### src/rtl/shift_seq_ctrl.sv
// Two-requester round-robin word serialiser: grants one requester, shifts its word out MSB first.
// Optional even-parity trailer bit when SHIFT_SEQ_PARITY_EN is defined.
module shift_seq_ctrl #(
    parameter int DATA_W = 4
) (
    input  logic              clk,
    input  logic              clr,
    input  logic              req0,
    input  logic [DATA_W-1:0] din0,
    input  logic              req1,
    input  logic [DATA_W-1:0] din1,
    output logic              gnt0,
    output logic              gnt1,
    output logic              sdo,
    output logic              sdo_vld,
    output logic              owner,
    output logic              busy,
    output logic              done
);

    localparam int CNT_W = $clog2(DATA_W);

`ifdef SHIFT_SEQ_PARITY_EN
    typedef enum logic [1:0] {IDLE = 2'd0, SHIFT = 2'd1, DONE = 2'd2, PAR = 2'd3} state_t;

    function automatic logic even_parity(input logic [DATA_W-1:0] d);
        return ^d;
    endfunction
`else
    typedef enum logic [1:0] {IDLE = 2'd0, SHIFT = 2'd1, DONE = 2'd2} state_t;
`endif

    state_t             state_q, state_d;
    logic [DATA_W-1:0]  sreg_q, sreg_d;
    logic [CNT_W-1:0]   cnt_q, cnt_d;
    logic               last_q, last_d;
    logic               owner_q, owner_d;
    logic               gnt0_q, gnt0_d;
    logic               gnt1_q, gnt1_d;
    logic               sdo_q, sdo_d;
    logic               vld_q, vld_d;
    logic               busy_q, busy_d;
    logic               done_q, done_d;
    logic               pick;
`ifdef SHIFT_SEQ_PARITY_EN
    logic               par_q, par_d;
`endif

    always_ff @(posedge clk or negedge clr) begin
        if (!clr) begin
            state_q <= IDLE;
            sreg_q  <= '0;
            cnt_q   <= '0;
            last_q  <= 1'b1;
            owner_q <= 1'b0;
            gnt0_q  <= 1'b0;
            gnt1_q  <= 1'b0;
            sdo_q   <= 1'b0;
            vld_q   <= 1'b0;
            busy_q  <= 1'b0;
            done_q  <= 1'b0;
`ifdef SHIFT_SEQ_PARITY_EN
            par_q   <= 1'b0;
`endif
        end else begin
            state_q <= state_d;
            sreg_q  <= sreg_d;
            cnt_q   <= cnt_d;
            last_q  <= last_d;
            owner_q <= owner_d;
            gnt0_q  <= gnt0_d;
            gnt1_q  <= gnt1_d;
            sdo_q   <= sdo_d;
            vld_q   <= vld_d;
            busy_q  <= busy_d;
            done_q  <= done_d;
`ifdef SHIFT_SEQ_PARITY_EN
            par_q   <= par_d;
`endif
        end
    end

    // Outputs are computed from the next state so every output port comes straight from a flop.
    always_comb begin
        state_d = state_q;
        sreg_d  = sreg_q;
        cnt_d   = cnt_q;
        last_d  = last_q;
        owner_d = owner_q;
        gnt0_d  = 1'b0;
        gnt1_d  = 1'b0;
        sdo_d   = 1'b0;
        vld_d   = 1'b0;
        done_d  = 1'b0;
        pick    = 1'b0;
`ifdef SHIFT_SEQ_PARITY_EN
        par_d   = par_q;
`endif
        case (state_q)
            IDLE: begin
                if (req0 | req1) begin
                    // On a tie the requester not served last wins.
                    pick    = (req0 & req1) ? ~last_q : req1;
                    sreg_d  = pick ? din1 : din0;
                    owner_d = pick;
                    last_d  = pick;
                    gnt0_d  = ~pick;
                    gnt1_d  = pick;
                    cnt_d   = '0;
                    sdo_d   = sreg_d[DATA_W-1];
                    vld_d   = 1'b1;
                    state_d = SHIFT;
`ifdef SHIFT_SEQ_PARITY_EN
                    par_d   = even_parity(sreg_d);
`endif
                end
            end
            SHIFT: begin
                sreg_d = sreg_q << 1;
                cnt_d  = cnt_q + 1'b1;
                if (cnt_q == CNT_W'(DATA_W - 1)) begin
`ifdef SHIFT_SEQ_PARITY_EN
                    sdo_d   = par_q;
                    vld_d   = 1'b1;
                    state_d = PAR;
`else
                    done_d  = 1'b1;
                    state_d = DONE;
`endif
                end else begin
                    sdo_d = sreg_d[DATA_W-1];
                    vld_d = 1'b1;
                end
            end
`ifdef SHIFT_SEQ_PARITY_EN
            PAR: begin
                done_d  = 1'b1;
                state_d = DONE;
            end
`endif
            DONE: begin
                state_d = IDLE;
            end
            default: begin
                state_d = IDLE;
            end
        endcase
        busy_d = (state_d != IDLE);
    end

    assign gnt0    = gnt0_q;
    assign gnt1    = gnt1_q;
    assign sdo     = sdo_q;
    assign sdo_vld = vld_q;
    assign owner   = owner_q;
    assign busy    = busy_q;
    assign done    = done_q;

endmodule

### config.mk
export PLATFORM = ihp-sg13g2
export DESIGN_NAME = shift_seq_ctrl
export DESIGN_NICKNAME = d
export VERILOG_FILES = /design/src/rtl/shift_seq_ctrl.sv
export SDC_FILE = /design/constraint.sdc
export NUM_CORES = 1
export LEC_CHECK = 0
export ABC_AREA = 0
export BUFFER_PORTS_ARGS = -buffer_cell sg13g2_buf_4
export CAP_MARGIN = 20
export CORE_AREA = 18 18 81 84
export DETAILED_ROUTE_END_ITERATION = 8
export DIE_AREA = 0 0 99 102
export HOLD_SLACK_MARGIN = 0.15
export RECOVER_POWER = 100
export SETUP_SLACK_MARGIN = 0.5
export SLEW_MARGIN = 10
export SYNTH_ARGS = -nofsm -noshare
export SYNTH_HDL_FRONTEND = slang
export SYNTH_SLANG_ARGS = --single-unit
### constraint.sdc
create_clock -name clk -period 0.8 [get_ports clk]
set_input_delay 0.08 -clock clk [delete_from_list [all_inputs] [get_ports clk]]
set_output_delay 0.08 -clock clk [all_outputs]
set_load 0.005 [all_outputs]
### ihp-sg13g2_excerpts/config.mk
# Some lines of ihp-sg13g2/config.mk
# A value set with ?= is a default, which the design's own settings replace.
export DONT_USE_CELLS += \
sg13g2_lgcp_1 \
sg13g2_sighold \
sg13g2_slgcp_1 \
sg13g2_dfrbp_2
export IO_PLACER_V ?= Metal2
export IO_PLACER_H ?= Metal3
export CORE_MARGIN ?= 17.5
export PLACE_DENSITY ?= 0.65
export MIN_ROUTING_LAYER    ?= Metal2
export MAX_ROUTING_LAYER    ?= Metal5
### ihp-sg13g2_excerpts/tech.lef
# Some lines of ihp-sg13g2/lef/sg13g2_tech.lef
LAYER Metal1
  TYPE ROUTING ;
  DIRECTION HORIZONTAL ;
  PITCH 0.42 ;
  WIDTH 0.16 ;
END Metal1
LAYER Metal2
  TYPE ROUTING ;
  DIRECTION VERTICAL ;
  PITCH 0.48 ;
  WIDTH 0.20 ;
END Metal2
LAYER Metal3
  TYPE ROUTING ;
  DIRECTION HORIZONTAL ;
  PITCH 0.42 ;
  WIDTH 0.20 ;
END Metal3
LAYER Metal4
  TYPE ROUTING ;
  DIRECTION VERTICAL ;
  PITCH 0.48 ;
  WIDTH 0.20 ;
END Metal4
LAYER Metal5
  TYPE ROUTING ;
  DIRECTION HORIZONTAL ;
  PITCH 0.42 ;
  WIDTH 0.20 ;
END Metal5
# Some lines of ihp-sg13g2/lef/sg13g2_stdcell.lef
SITE CoreSite
  CLASS CORE ;
  SIZE 0.48 BY 3.78 ;
END CoreSite
### ihp-sg13g2_excerpts/setRC.tcl
# Some lines of ihp-sg13g2/setRC.tcl
# Resistance in kohm and capacitance in pF, per um of wire. Final timing uses extracted values instead.
set_layer_rc -layer Metal2 -resistance 2.53519E-03 -capacitance 1.69121E-04
set_layer_rc -layer Metal3 -resistance 1.54329E-03 -capacitance 1.82832E-04
set_layer_rc -layer Metal4 -resistance 6.31424E-04 -capacitance 1.66454E-04
set_layer_rc -layer Metal5 -resistance 6.84051E-04 -capacitance 8.57431E-05
set_wire_rc -signal -resistance 2.07259E-03 -capacitance 1.73072E-04
set_wire_rc -clock -resistance 2.48603E-03 -capacitance 1.44812E-04
### ihp-sg13g2_excerpts/cells.lib
/* Excerpt of the cell library that the flow read, with its values unchanged. Cells: for some kinds
   of gate, the type with the most total area after synthesis (run 1). Some cells of the worst setup
   path after layout (run 1) are included. Some of that path's arcs have their delay table, with
   only the index points near the path's slews and loads. Where several tables fit an arc's edges,
   the slowest sets its delay; tables that set no delay on this path are left out. Further tables
   are examples, with their first few index points only. Everything else is left out. */
/* ihp-sg13g2/lib/sg13g2_stdcell_typ_1p20V_25C.lib */
library (sg13g2_stdcell_typ_1p20V_25C) {
  delay_model : table_lookup;
  capacitive_load_unit (1,pf);
  leakage_power_unit : "1pW";
  time_unit : "1ns";
  voltage_unit : "1V";
  nom_temperature : 25;
  nom_voltage : 1.2;
  operating_conditions (sg13g2_stdcell_typ_1p20V_25C) {
    process : 1;
    temperature : 25;
    voltage : 1.2;
  }
  power_lut_template (POWER_7x7ds1) {
    variable_1 : input_transition_time;
    variable_2 : total_output_net_capacitance;
  }
  lu_table_template (TIMING_DELAY_7x7ds1) {
    variable_1 : input_net_transition;
    variable_2 : total_output_net_capacitance;
  }
  power_lut_template (passive_POWER_7x1ds1) {
    variable_1 : input_transition_time;
  }
  cell (sg13g2_a221oi_1) {
    area : 14.5152;
    cell_leakage_power : 157.856;
    pin (Y) {
      direction : "output";
      function : "!((A1*A2)+(B1*B2)+C1)";
      max_capacitance : 0.3;
      timing () {
        related_pin : "A1";
        timing_sense : negative_unate;
        timing_type : combinational;
        when : "(A2 * B1 * !B2 * !C1)";
        cell_rise (TIMING_DELAY_7x7ds1) {
          index_1 ("0.0186, 0.0966, 0.174");
          index_2 ("0.001, 0.0234");
          values ( \
            "0.10679, 0.30735", \
            "0.135137, 0.3378", \
            "0.154811, 0.360753" \
          );
        }
      }
    }
    pin (A1) {
      direction : "input";
      capacitance : 0.00296655;
      rise_capacitance : 0.00294125;
      fall_capacitance : 0.00299185;
    }
    pin (A2) {
      direction : "input";
      capacitance : 0.00300247;
      rise_capacitance : 0.00305076;
      fall_capacitance : 0.00295419;
    }
    pin (B1) {
      direction : "input";
      capacitance : 0.00292453;
      rise_capacitance : 0.00291621;
      fall_capacitance : 0.00293285;
    }
    pin (B2) {
      direction : "input";
      capacitance : 0.00302059;
      rise_capacitance : 0.00308525;
      fall_capacitance : 0.00295594;
    }
    pin (C1) {
      direction : "input";
      capacitance : 0.0028559;
      rise_capacitance : 0.00293337;
      fall_capacitance : 0.00277843;
    }
  }
  cell (sg13g2_and2_1) {
    area : 9.072;
    cell_leakage_power : 137.61;
    pin (X) {
      direction : "output";
      function : "(A*B)";
      max_capacitance : 0.3;
    }
    pin (A) {
      direction : "input";
      capacitance : 0.00254256;
      rise_capacitance : 0.00254437;
      fall_capacitance : 0.00254074;
    }
    pin (B) {
      direction : "input";
      capacitance : 0.00253612;
      rise_capacitance : 0.0025895;
      fall_capacitance : 0.00248274;
    }
  }
  cell (sg13g2_buf_1) {
    area : 7.2576;
    pin (X) {
      direction : "output";
      function : "A";
      max_capacitance : 0.3;
      timing () {
        related_pin : "A";
        timing_sense : positive_unate;
        timing_type : combinational;
        cell_rise (TIMING_DELAY_7x7ds1) {
          index_1 ("0.0186, 0.0966, 0.174");
          index_2 ("0.001, 0.0234");
          values ( \
            "0.0497009, 0.115315", \
            "0.0829743, 0.149228", \
            "0.103788, 0.170779" \
          );
        }
      }
    }
    pin (A) {
      direction : "input";
      capacitance : 0.00226339;
      rise_capacitance : 0.00229273;
      fall_capacitance : 0.00223405;
    }
  }
  cell (sg13g2_dfrbpq_1) {
    area : 48.9888;
    cell_leakage_power : 510.516;
    pin (Q) {
      direction : "output";
      function : "IQ";
      max_capacitance : 0.3;
    }
    pin (CLK) {
      direction : "input";
      capacitance : 0.00276968;
      rise_capacitance : 0.00296935;
      fall_capacitance : 0.00253673;
      internal_power () {
        rise_power (passive_POWER_7x1ds1) {
          index_1 ("0.0186, 0.0966, 0.174");
          values ( \
            "0.0110468, 0.0106605, 0.0106869" \
          );
        }
      }
    }
    pin (D) {
      direction : "input";
      capacitance : 0.00141962;
      rise_capacitance : 0.00140953;
      fall_capacitance : 0.00142972;
    }
    pin (RESET_B) {
      direction : "input";
      capacitance : 0.00508666;
      rise_capacitance : 0.00509659;
      fall_capacitance : 0.00507838;
    }
    ff (IQ,IQN) {
      clear : "RESET_B'";
      clocked_on : "CLK";
      next_state : "D";
    }
  }
  cell (sg13g2_dfrbpq_2) {
    area : 50.8032;
    pin (Q) {
      direction : "output";
      function : "IQ";
      max_capacitance : 0.6;
      timing () {
        related_pin : "CLK";
        timing_sense : non_unate;
        timing_type : rising_edge;
        cell_rise (TIMING_DELAY_7x7ds1) {
          index_1 ("0.0186, 0.0966");
          index_2 ("0.001, 0.0468");
          values ( \
            "0.167479, 0.239245", \
            "0.205028, 0.276785" \
          );
        }
      }
    }
    pin (CLK) {
      direction : "input";
      capacitance : 0.00277906;
      rise_capacitance : 0.00297907;
      fall_capacitance : 0.00254571;
    }
    pin (D) {
      direction : "input";
      capacitance : 0.00142328;
      rise_capacitance : 0.00141333;
      fall_capacitance : 0.00143324;
    }
    pin (RESET_B) {
      direction : "input";
      capacitance : 0.00513072;
      rise_capacitance : 0.00514108;
      fall_capacitance : 0.00512209;
    }
    ff (IQ,IQN) {
      clear : "RESET_B'";
      clocked_on : "CLK";
      next_state : "D";
    }
  }
  cell (sg13g2_nand2_1) {
    area : 7.2576;
    cell_leakage_power : 81.2456;
    pin (Y) {
      direction : "output";
      function : "!(A*B)";
      max_capacitance : 0.3;
    }
    pin (A) {
      direction : "input";
      capacitance : 0.00288593;
      rise_capacitance : 0.00292764;
      fall_capacitance : 0.00284422;
    }
    pin (B) {
      direction : "input";
      capacitance : 0.00297812;
      rise_capacitance : 0.00309603;
      fall_capacitance : 0.0028602;
    }
  }
  cell (sg13g2_nand2b_2) {
    area : 14.5152;
    pin (Y) {
      direction : "output";
      function : "!(!A_N*B)";
      max_capacitance : 0.6;
      timing () {
        related_pin : "A_N";
        timing_sense : positive_unate;
        timing_type : combinational;
        cell_rise (TIMING_DELAY_7x7ds1) {
          index_1 ("0.0186, 0.0966");
          index_2 ("0.001, 0.0468");
          values ( \
            "0.0679004, 0.13623", \
            "0.107314, 0.176272" \
          );
        }
      }
    }
    pin (A_N) {
      direction : "input";
      capacitance : 0.00219968;
      rise_capacitance : 0.00223209;
      fall_capacitance : 0.00216728;
    }
    pin (B) {
      direction : "input";
      capacitance : 0.00561566;
      rise_capacitance : 0.00570838;
      fall_capacitance : 0.00552294;
    }
  }
  cell (sg13g2_nor2b_1) {
    area : 9.072;
    cell_leakage_power : 130.258;
    pin (Y) {
      direction : "output";
      function : "!(A+!B_N)";
      max_capacitance : 0.3;
      internal_power () {
        related_pin : "B_N";
        rise_power (POWER_7x7ds1) {
          index_1 ("0.0186, 0.0966, 0.174");
          index_2 ("0.001, 0.0234, 0.039");
          values ( \
            "0.00436584, 0.0045332, 0.00452125", \
            "0.00426615, 0.00448037, 0.00457411", \
            "0.00423278, 0.00442954, 0.00443637" \
          );
        }
      }
    }
    pin (A) {
      direction : "input";
      capacitance : 0.00292348;
      rise_capacitance : 0.00299738;
      fall_capacitance : 0.00284958;
    }
    pin (B_N) {
      direction : "input";
      capacitance : 0.00226593;
      rise_capacitance : 0.00229613;
      fall_capacitance : 0.00223574;
    }
  }
}
## After elaboration in Yosys (flattened, before gate mapping)

Index checks and enable logic that the tools add are counted.

- $add $sub $neg: 1
- Eq/ne operators: 3
- Multiplexer cells: 21
- Bitwise logic cells: 4
- Reductions and logical operators: 5

Operators by type and width:

| cell | number |
|---|---|
| $mux W1 | 11 |
| $pmux W2 S2 | 2 |
| $mux W2 | 3 |
| $pmux W3 S2 | 1 |
| $mux W4 | 1 |
| $pmux W1 S2 | 2 |
| $reduce_and A2 Y1 | 2 |
| $reduce_bool A2 Y1 | 2 |
| $mux W3 | 1 |
| $add A2 B1 Y2 const B | 1 |
| $eq A2 B1 Y1 const B | 1 |
| $eq A2 B2 Y1 const B | 1 |
| $logic_not A2 Y1 | 1 |
| $ne A2 B2 Y1 const B | 1 |
| $not A1 Y1 | 2 |
| $and A1 B1 Y1 | 1 |
| $or A1 B1 Y1 | 1 |

- Register bits after elaboration: 15
- Bits of input ports: 12
- Output and inout bits: 7
- Logic and storage cells: 45

## Logic depth before layout (Yosys ltp)

Gate-level depths: netlist (run 1).

- Depth in word-level cells: 5
- Gate-level depth with buffers: 4
- Depth with buffers taken out: 4

## Worst setup path after synthesis (run 1)

OpenSTA, ideal clock, no wires.

- Kind: register to register
- Start: register last_q
- End: register sreg_q[0]
- Library setup time: 0.119 ns
- Arrival: 0.619 ns
- Data required time: 0.681 ns
- Path slack: 0.062 ns
- Cell stages (with the launch flop): 5
- Buffers on the path: 0
- Clock period less this slack: 0.738 ns
- Cell sequence: dfrbpq_1 > nand2b_2 > nand2_2 > mux2_1 > a21o_1

- Longest elaborated chain between the ends: 5

RTL lines:

| what | line | source |
|---|---|---|
| from (decl) | 36 | `logic last_q, last_d;` |
| from (signal assigned) | 69 | `last_q <= last_d;` |
| $not A1 Y1 | 103 | `pick = (req0 & req1) ? ~last_q : req1;` |
| $mux W1 | 103 |  |
| $mux W4 | 104 | `sreg_d = pick ? din1 : din0;` |
| $mux W3 | 101 | `if (req0 \| req1) begin` |
| $pmux W3 S2 | 99 | `case (state_q)` |
| to (signal assigned) | 67 | `sreg_q <= sreg_d;` |
| to (decl) | 34 | `logic [DATA_W-1:0] sreg_q, sreg_d;` |

No other way between the ends. The select of a mux whose other input is x is not followed.
A chain may end at the register's enable or synchronous reset.

## Worst setup path in the final report (run 1)

- Start: register last_q
- End: register sreg_q[2]

Same word-level chain as after synthesis.

## Use of the excerpt's cells after synthesis (run 1)

Cells by type:

| cell | number | total area (sq um) |
|---|---|---|
| dfrbpq_1 | 13 | 636.9 |
| nor2b_1 | 5 | 45.4 |
| and2_1 | 4 | 36.3 |
| a221oi_1 | 2 | 29.0 |
| nand2_1 | 4 | 29.0 |
| nand2b_2 | 1 | 14.5 |
| types not in the excerpt (15) | 27 | 266.6 |
| all cells | 56 | 1,057.7 |

## Slew, load and delay along the final worst setup path (run 1)

With extracted wires. A load is pins plus wire; the timer also models wire resistance, so a delay can differ from the table's value at that load.

- Kind: register to register
- Launch clock arrival: 0.1683 ns

Arc by arc:

| cell | timing arc | transitions | input wire delay (ns) | input transition (ns) | fanout | load capacitance (pF) | arc delay (ns) | output arrival (ns) |
|---|---|---|---|---|---|---|---|---|
| dfrbpq_2 | CLK to Q | rise to rise | 0.0000 | 0.0718 | 2 | 0.0069 | 0.2023 | 0.3706 |
| nand2b_2 | A_N to Y | rise to rise | 0.0000 | 0.0294 | 2 | 0.0123 | 0.0903 | 0.4609 |
| buf_1 | A to X | rise to rise | 0.0001 | 0.0418 | 3 | 0.0145 | 0.0991 | 0.5600 |
| a22oi_1 | B1 to Y | rise to fall | 0.0002 | 0.0671 | 1 | 0.0081 | 0.0871 | 0.6474 |
| a221oi_1 | A1 to Y | fall to rise | 0.0001 | 0.0753 | 1 | 0.0032 | 0.1473 | 0.7948 |

- Arrival: 0.7948 ns
- Data required time: 0.8377 ns
- Path slack: 0.0428 ns

==> results of run 1 <==
## stage by stage
step	TNS, ns	area, um^2	worst slack, ns
final	0	1539	0.04283
after global routing	-0.05371	1539	-0.01530
after CTS	0	1493	0.04856
after detailed placement	0	1346	0.02533
after global placement	0	1346	0.03561
after floorplan	0	1069	0.06993
## worst max-delay path by stage
stage | start | end | slack (ns) | depth (start not counted)
2_1_floorplan | last_q | sreg_q[0] | 0.07 | 4
3_3_place_gp | state_q[0] | sreg_q[1] | 0.04 | 3
3_5_place_dp | last_q | sreg_q[0] | 0.03 | 4
4_1_cts | state_q[0] | cnt_q[0] | 0.05 | 4
5_1_grt | state_q[0] | cnt_q[0] | -0.02 | 4
6_report | last_q | sreg_q[2] | 0.04 | 4
## registers in the layout, summed over array words and instances (netlist names)
signal   cells
busy         1
done         1
gnt1         1
gnt0         1
state_q      1
sreg_q       3
sdo          1
last_q       1
owner        1
cnt_q        2
## cell usage after synthesis
cell	count	share of area, %
nor2_1	6	4.1
nand2b_2	1	1.4
mux2_1	1	1.7
and3_1	2	2.4
nand2_2	1	1.0
nand4_1	1	1.0
nor3_1	3	2.6
nor2_2	1	1.0
a21o_1	1	1.2
o21ai_1	1	0.86
a221oi_1	2	2.7
inv_1	1	0.51
nand2_1	4	2.7
nor2b_1	5	4.3
nand3_1	2	1.7
dfrbpq_1	13	60
or2_1	1	0.86
a22oi_1	2	2.1
a21oi_1	3	2.6
and2_1	4	3.4
nor3_2	1	1.5
## cell type report
class	count	area (um^2)	share of cell area (%)
timing repair buffer	35	410.1	26.65
clock inverter	1	5.443	0.3538
inverter	1	5.443	0.3538
clock buffer	3	27.22	1.769
sequential	13	644.1	41.86
multi-input combinational	42	446.3	29.01
## what timing repair did
action,4_1_cts,5_1_grt
gates resized for setup,5,10
pin swaps,10,4
setup buffers,12,3
setup endpoints to repair,20,20
endpoints found under the hold margin,9,9
## logic make-up after synthesis
| group | share of synthesized area (%) |
|---|---|
| DFF | 60.21 |
| buffers and inverters | 0.5146 |
| and+or+nand+nor | 28.13 |
| AOI/OAI and AO/OA | 9.427 |
| muxes | 1.715 |
## per-layer routing
metal / GRT usage [%] / part of all wire, %
Metal2: 7.945 / 52
Metal5: 0 / 0
Metal3: 4.868 / 43
Metal4: 0 / 4.5
## worst max-delay path: stages (launching register included)
cell,delay [ns]
dfrbpq_2,0.20
nand2b_2,0.09
buf_1,0.10
a22oi_1,0.09
a221oi_1,0.15
## power by group through the flow
stage | clock (uW) | sequential, uW | combinational [uW]
global route | 245 | 1420 | 965
finish | 211 | 1400 | 873
CTS | 222 | 1400 | 787
floorplan | 0 | 1400 | 369
detailed placement | 0 | 1420 | 653
global placement | 0 | 1410 | 646
==> results.json, run 1 <==
{
  "drt_iter0_drc": 24,
  "finalCritPeriodShare_pct": 94.65,
  "grt_usage_pct": 3.129,
  "ys_seq_elements": 13,
  "start_kind": "register",
  "taps": 0,
  "rsz0062_at_grt": "yes",
  "num_vias": 538,
  "power_uw": 2482,
  "die_x_um": 99,
  "worst_pin_slew_ns": 0.2091,
  "coreArea_mm2": 0.004010,
  "clkPwrFrac_pct": 8.5,
  "ys_types": 21,
  "critPathMaxFanout": 3,
  "power_density_mw_per_mm2": 1613,
  "cp-end-kind": "register",
  "skew_ns": 0.002922,
  "areaGrowthSynthToFinish_pct": 45.45,
  "fin_nets": 108,
  "ant_nets": 0,
  "hp-class": "primary input to register",
  "max-cap-violations": 0,
  "ir_drop_mv": 26.80,
  "fanout_violations": 0,
  "netlist_area_mm2": 0.001058,
  "num_rows": 17,
  "setup_viol": 0,
  "r2r-start": "last_q",
  "wirelength_um": 2104,
  "power_leakage_uw": 0.1632,
  "clock_path_buffers": 2,
  "slew_viol_final": 0,
  "routed-wl-metal4_um": 95,
  "gp_congestion": 0.5039,
  "grt_pass1_wl_um": 3484,
  "diodes": 0,
  "cts_htree_levels": 1,
  "p_int_uw": 1875,
  "fmax_mhz": 1321,
  "path_class": "register to register",
  "hpwlAfterDp_um": 1497,
  "min_period_ns": 0.7572,
  "cts.clk_slew.worst_paths_ns": 0.08,
  "status": "finished clean",
  "crit_required_ns": 0.84,
  "antenna_found_initial": 0,
  "syn-num-nets": 68,
  "clk_latency_ns": 0.17,
  "most-common-layout-cells": "buf_1 (15), buf_4 (10), dfrbpq_1 (9)",
  "cts_made_buffers": 3,
  "layout.cells.non_filler": 95,
  "yosysSeqAreaShare_pct": 60.21,
  "wl_metal2_um": 1102,
  "reg2reg_slack_ns": 0.04,
  "switching_share_pct": 24.46,
  "timing.hold.ws_ns": 0.09619,
  "syn_avg_cell_area_um2": 18.89,
  "r2r-end": "sreg_q[2]",
  "worstHoldStart": "din0[3]",
  "io_buffers": 18,
  "grt_pass1_vias": 550,
  "hold_viol_final": 0,
  "nFillCells": 260,
  "layout_commonest_cell": "buf_1",
  "dieHeight_um": 102,
  "dp.cells": 76,
  "drc_errors": 0,
  "wire_per_inst_um": 22.15,
  "slew_headroom_pct": 91.66,
  "cts.sink_count": 13,
  "r2r_cells": 4,
  "drive_above_1_share_pct": 34.74,
  "netlist_instances": 56,
  "cp.arrival_ns": 0.79,
  "vias_per_cell": 5.663,
  "p_seq_share_pct": 56.3,
  "cts-root-buf": "buf_2",
  "combPwrFrac_pct": 35.2,
  "finish.utilization_pct": 38.37,
  "hold_depth": 3,
  "boundaryPins": 19,
  "grt_max_degree": 8,
  "min_to": "sdo",
  "yosys_warnings": 1,
  "gr-total-overflow": 0,
  "first_pass_iters": 4,
  "die_area_mm2": 0.01010,
  "switching_power_uw": 606.9,
  "dr_wl_metal3_um": 907,
  "tritoncts": "done",
  "initial_core_util_pct": 26.38
}
Power figures use the tool's default switching activity.
==> run 2, diff against run 1 <==
- CTS_CLUSTER_SIZE: default -> 7
- clock period: 0.8 -> 0.82 ns (I/O delays scaled with it)
==> run 2 against run 1 <==
  * Global-route usage hardly changed
  * Via count is 5.8% lower
  * Largest cell class unchanged
  * Final cell count stayed put
  * Die area stayed put
  * Clock skew hardly changed
  * Clock power is 2% higher
  * Register-to-register slack better by 0.03 ns
  * Largest power group unchanged
  * Critical endpoint is now owner
  * Total power is 3.7% lower
  * Sequential share of layout area is 0.16 points higher
  * Critical path depth stayed put
  * Count of clock-buffer cells in the layout stayed put
==> results.json, run 2 (synthesis results as in run 1) <==
{
  "cts_htree_levels": 1,
  "min_period_ns": 0.7514,
  "gp_congestion": 0.5072,
  "critPathMaxFanout": 7,
  "use_metal3_pct": 4.757,
  "boundaryPins": 19,
  "io_buffers": 18,
  "grt_pass1_vias": 551,
  "drc_errors": 0,
  "combPwrFrac_pct": 34.3,
  "max-cap-violations": 0,
  "switching_power_uw": 573.7,
  "coreArea_mm2": 0.004010,
  "start_kind": "register",
  "fmax_mhz": 1331,
  "dp.cells": 76,
  "power_leakage_uw": 0.1664,
  "ant_nets": 0,
  "wirelength_um": 2063,
  "cp.arrival_ns": 0.83,
  "worst_pin_slew_ns": 0.2066,
  "taps": 0,
  "hpwlAfterDp_um": 1517,
  "die_area_mm2": 0.01010,
  "p_seq_share_pct": 56.7,
  "slew_headroom_pct": 91.76,
  "cts.sink_count": 13,
  "hold_depth": 3,
  "cp-end-kind": "register",
  "grt_usage_pct": 3.087,
  "diodes": 0,
  "slew_viol_final": 0,
  "r2r-start": "done",
  "crit_required_ns": 0.90,
  "largestRegisters": "sreg_q: 3 flops, cnt_q: 2 flops",
  "clkPwrFrac_pct": 9.0,
  "layout.cells.non_filler": 95,
  "finalCritPeriodShare_pct": 91.64,
  "areaGrowthSynthToFinish_pct": 44.08,
  "fanout_violations": 0,
  "grt-busiest-layer": "Metal2",
  "hp-class": "primary input to register",
  "initial_core_util_pct": 26.38,
  "setup_viol": 0,
  "power_density_mw_per_mm2": 1568,
  "switching_share_pct": 24.00,
  "wire_per_inst_um": 21.72,
  "vias_per_cell": 5.337,
  "timing.hold.ws_ns": 0.08618,
  "largest_register": "sreg_q",
  "clk_latency_ns": 0.18,
  "drive_above_1_share_pct": 30.53,
  "p_int_uw": 1816,
  "hold_viol_final": 0,
  "dieHeight_um": 102,
  "use_metal2_pct": 7.898,
  "drt_iter0_drc": 39,
  "grt_max_degree": 8,
  "cts.clk_slew.worst_paths_ns": 0.08,
  "pre_cts_ws_ns": 0.03510,
  "gr-total-overflow": 0,
  "rsz0062_at_grt": "yes",
  "first_pass_iters": 2,
  "cts_made_buffers": 3,
  "layout_commonest_cell": "buf_1",
  "skew_ns": 0.002876,
  "tritoncts": "done",
  "min_to": "sdo",
  "r2r_cells": 4,
  "largest_reg_flops": 3,
  "fin_ws_ns": 0.06855,
  "worstHoldStart": "din0[3]",
  "status": "finished clean",
  "ir_drop_mv": 5.039,
  "reg2reg_slack_ns": 0.07,
  "num_rows": 17,
  "die_x_um": 99,
  "gr-usage-metal4_pct": 0,
  "grt_pass1_wl_um": 3448,
  "clock_path_buffers": 2,
  "r2r-end": "owner",
  "num_vias": 507,
  "antenna_found_initial": 0,
  "most-common-layout-cells": "buf_1 (14), dfrbpq_1 (11), buf_4 (11)",
  "path_class": "register to register",
  "cts-root-buf": "buf_2",
  "fin_tns_setup_ns": 0,
  "fin_nets": 108
}
==> run 2: worst max-delay path: stages (launching register included) <==
cell and delay, ns:
dfrbpq_1 0.29, nor2_2 0.11, and3_1 0.14, buf_1 0.08
nor2_1 0.03
==> run 2: metrics by stage <==
| step | power (uW) | instance area [um^2] | util (%) |
|---|---|---|---|
| 3_3_place_gp | 2010 | 1346 | 33.57 |
| 2_1_floorplan | 1723 | 1069 | - |
| 3_5_place_dp | 2023 | 1346 | 33.57 |
| 4_1_cts | 2404 | 1501 | 37.42 |
| 6_report | 2390 | 1524 | 38.01 |
| 5_1_grt | 2547 | 1524 | 38.01 |
==> run 2: power groups by stage <==
| stage | Sequential [uW] | Clock [uW] | Combinational [uW] |
|---|---|---|---|
| 2_1_floorplan | 1360 | 0 | 360 |
| 3_3_place_gp | 1380 | 0 | 630 |
| 3_5_place_dp | 1380 | 0 | 640 |
| 4_1_cts | 1370 | 225 | 808 |
| 5_1_grt | 1380 | 249 | 919 |
| 6_report | 1360 | 215 | 819 |
==> run 2: cell type report <==
type	instances	area (um^2)
fillers	247	2486
clock inverters	1	5.443
flip-flops and latches	13	640.5
repair buffers	35	408.2
multi-input cells	42	437.3
inverters	1	5.443
clock buffers	3	27.22
==> run 2: what timing repair did <==
item	4_1_cts	5_1_grt
hold endpoints to repair	10	9
pin swaps	12	9
setup buffers	11	4
endpoints found under the setup margin	20	20
gates resized for setup	6	5
==> run 2: worst max-delay path by stage <==
stage	from	end	slack (ns)	cells past startpoint
final	done	owner	0.07	4
after global routing	done	owner	0.005	4
after CTS	last_q	sreg_q[0]	0.06	4
after detailed placement	state_q[0]	sreg_q[1]	0.04	3
after global placement	state_q[0]	sreg_q[1]	0.06	3
after floorplan	last_q	sreg_q[0]	0.09	4
==> run 2: metal layers <==
layer | vias up | routed length (um)
Metal1 | 284 | -
Metal2 | 219 | 1187
Metal3 | 4 | 865
Metal4 | 0 | 9
Metal5 | - | 0
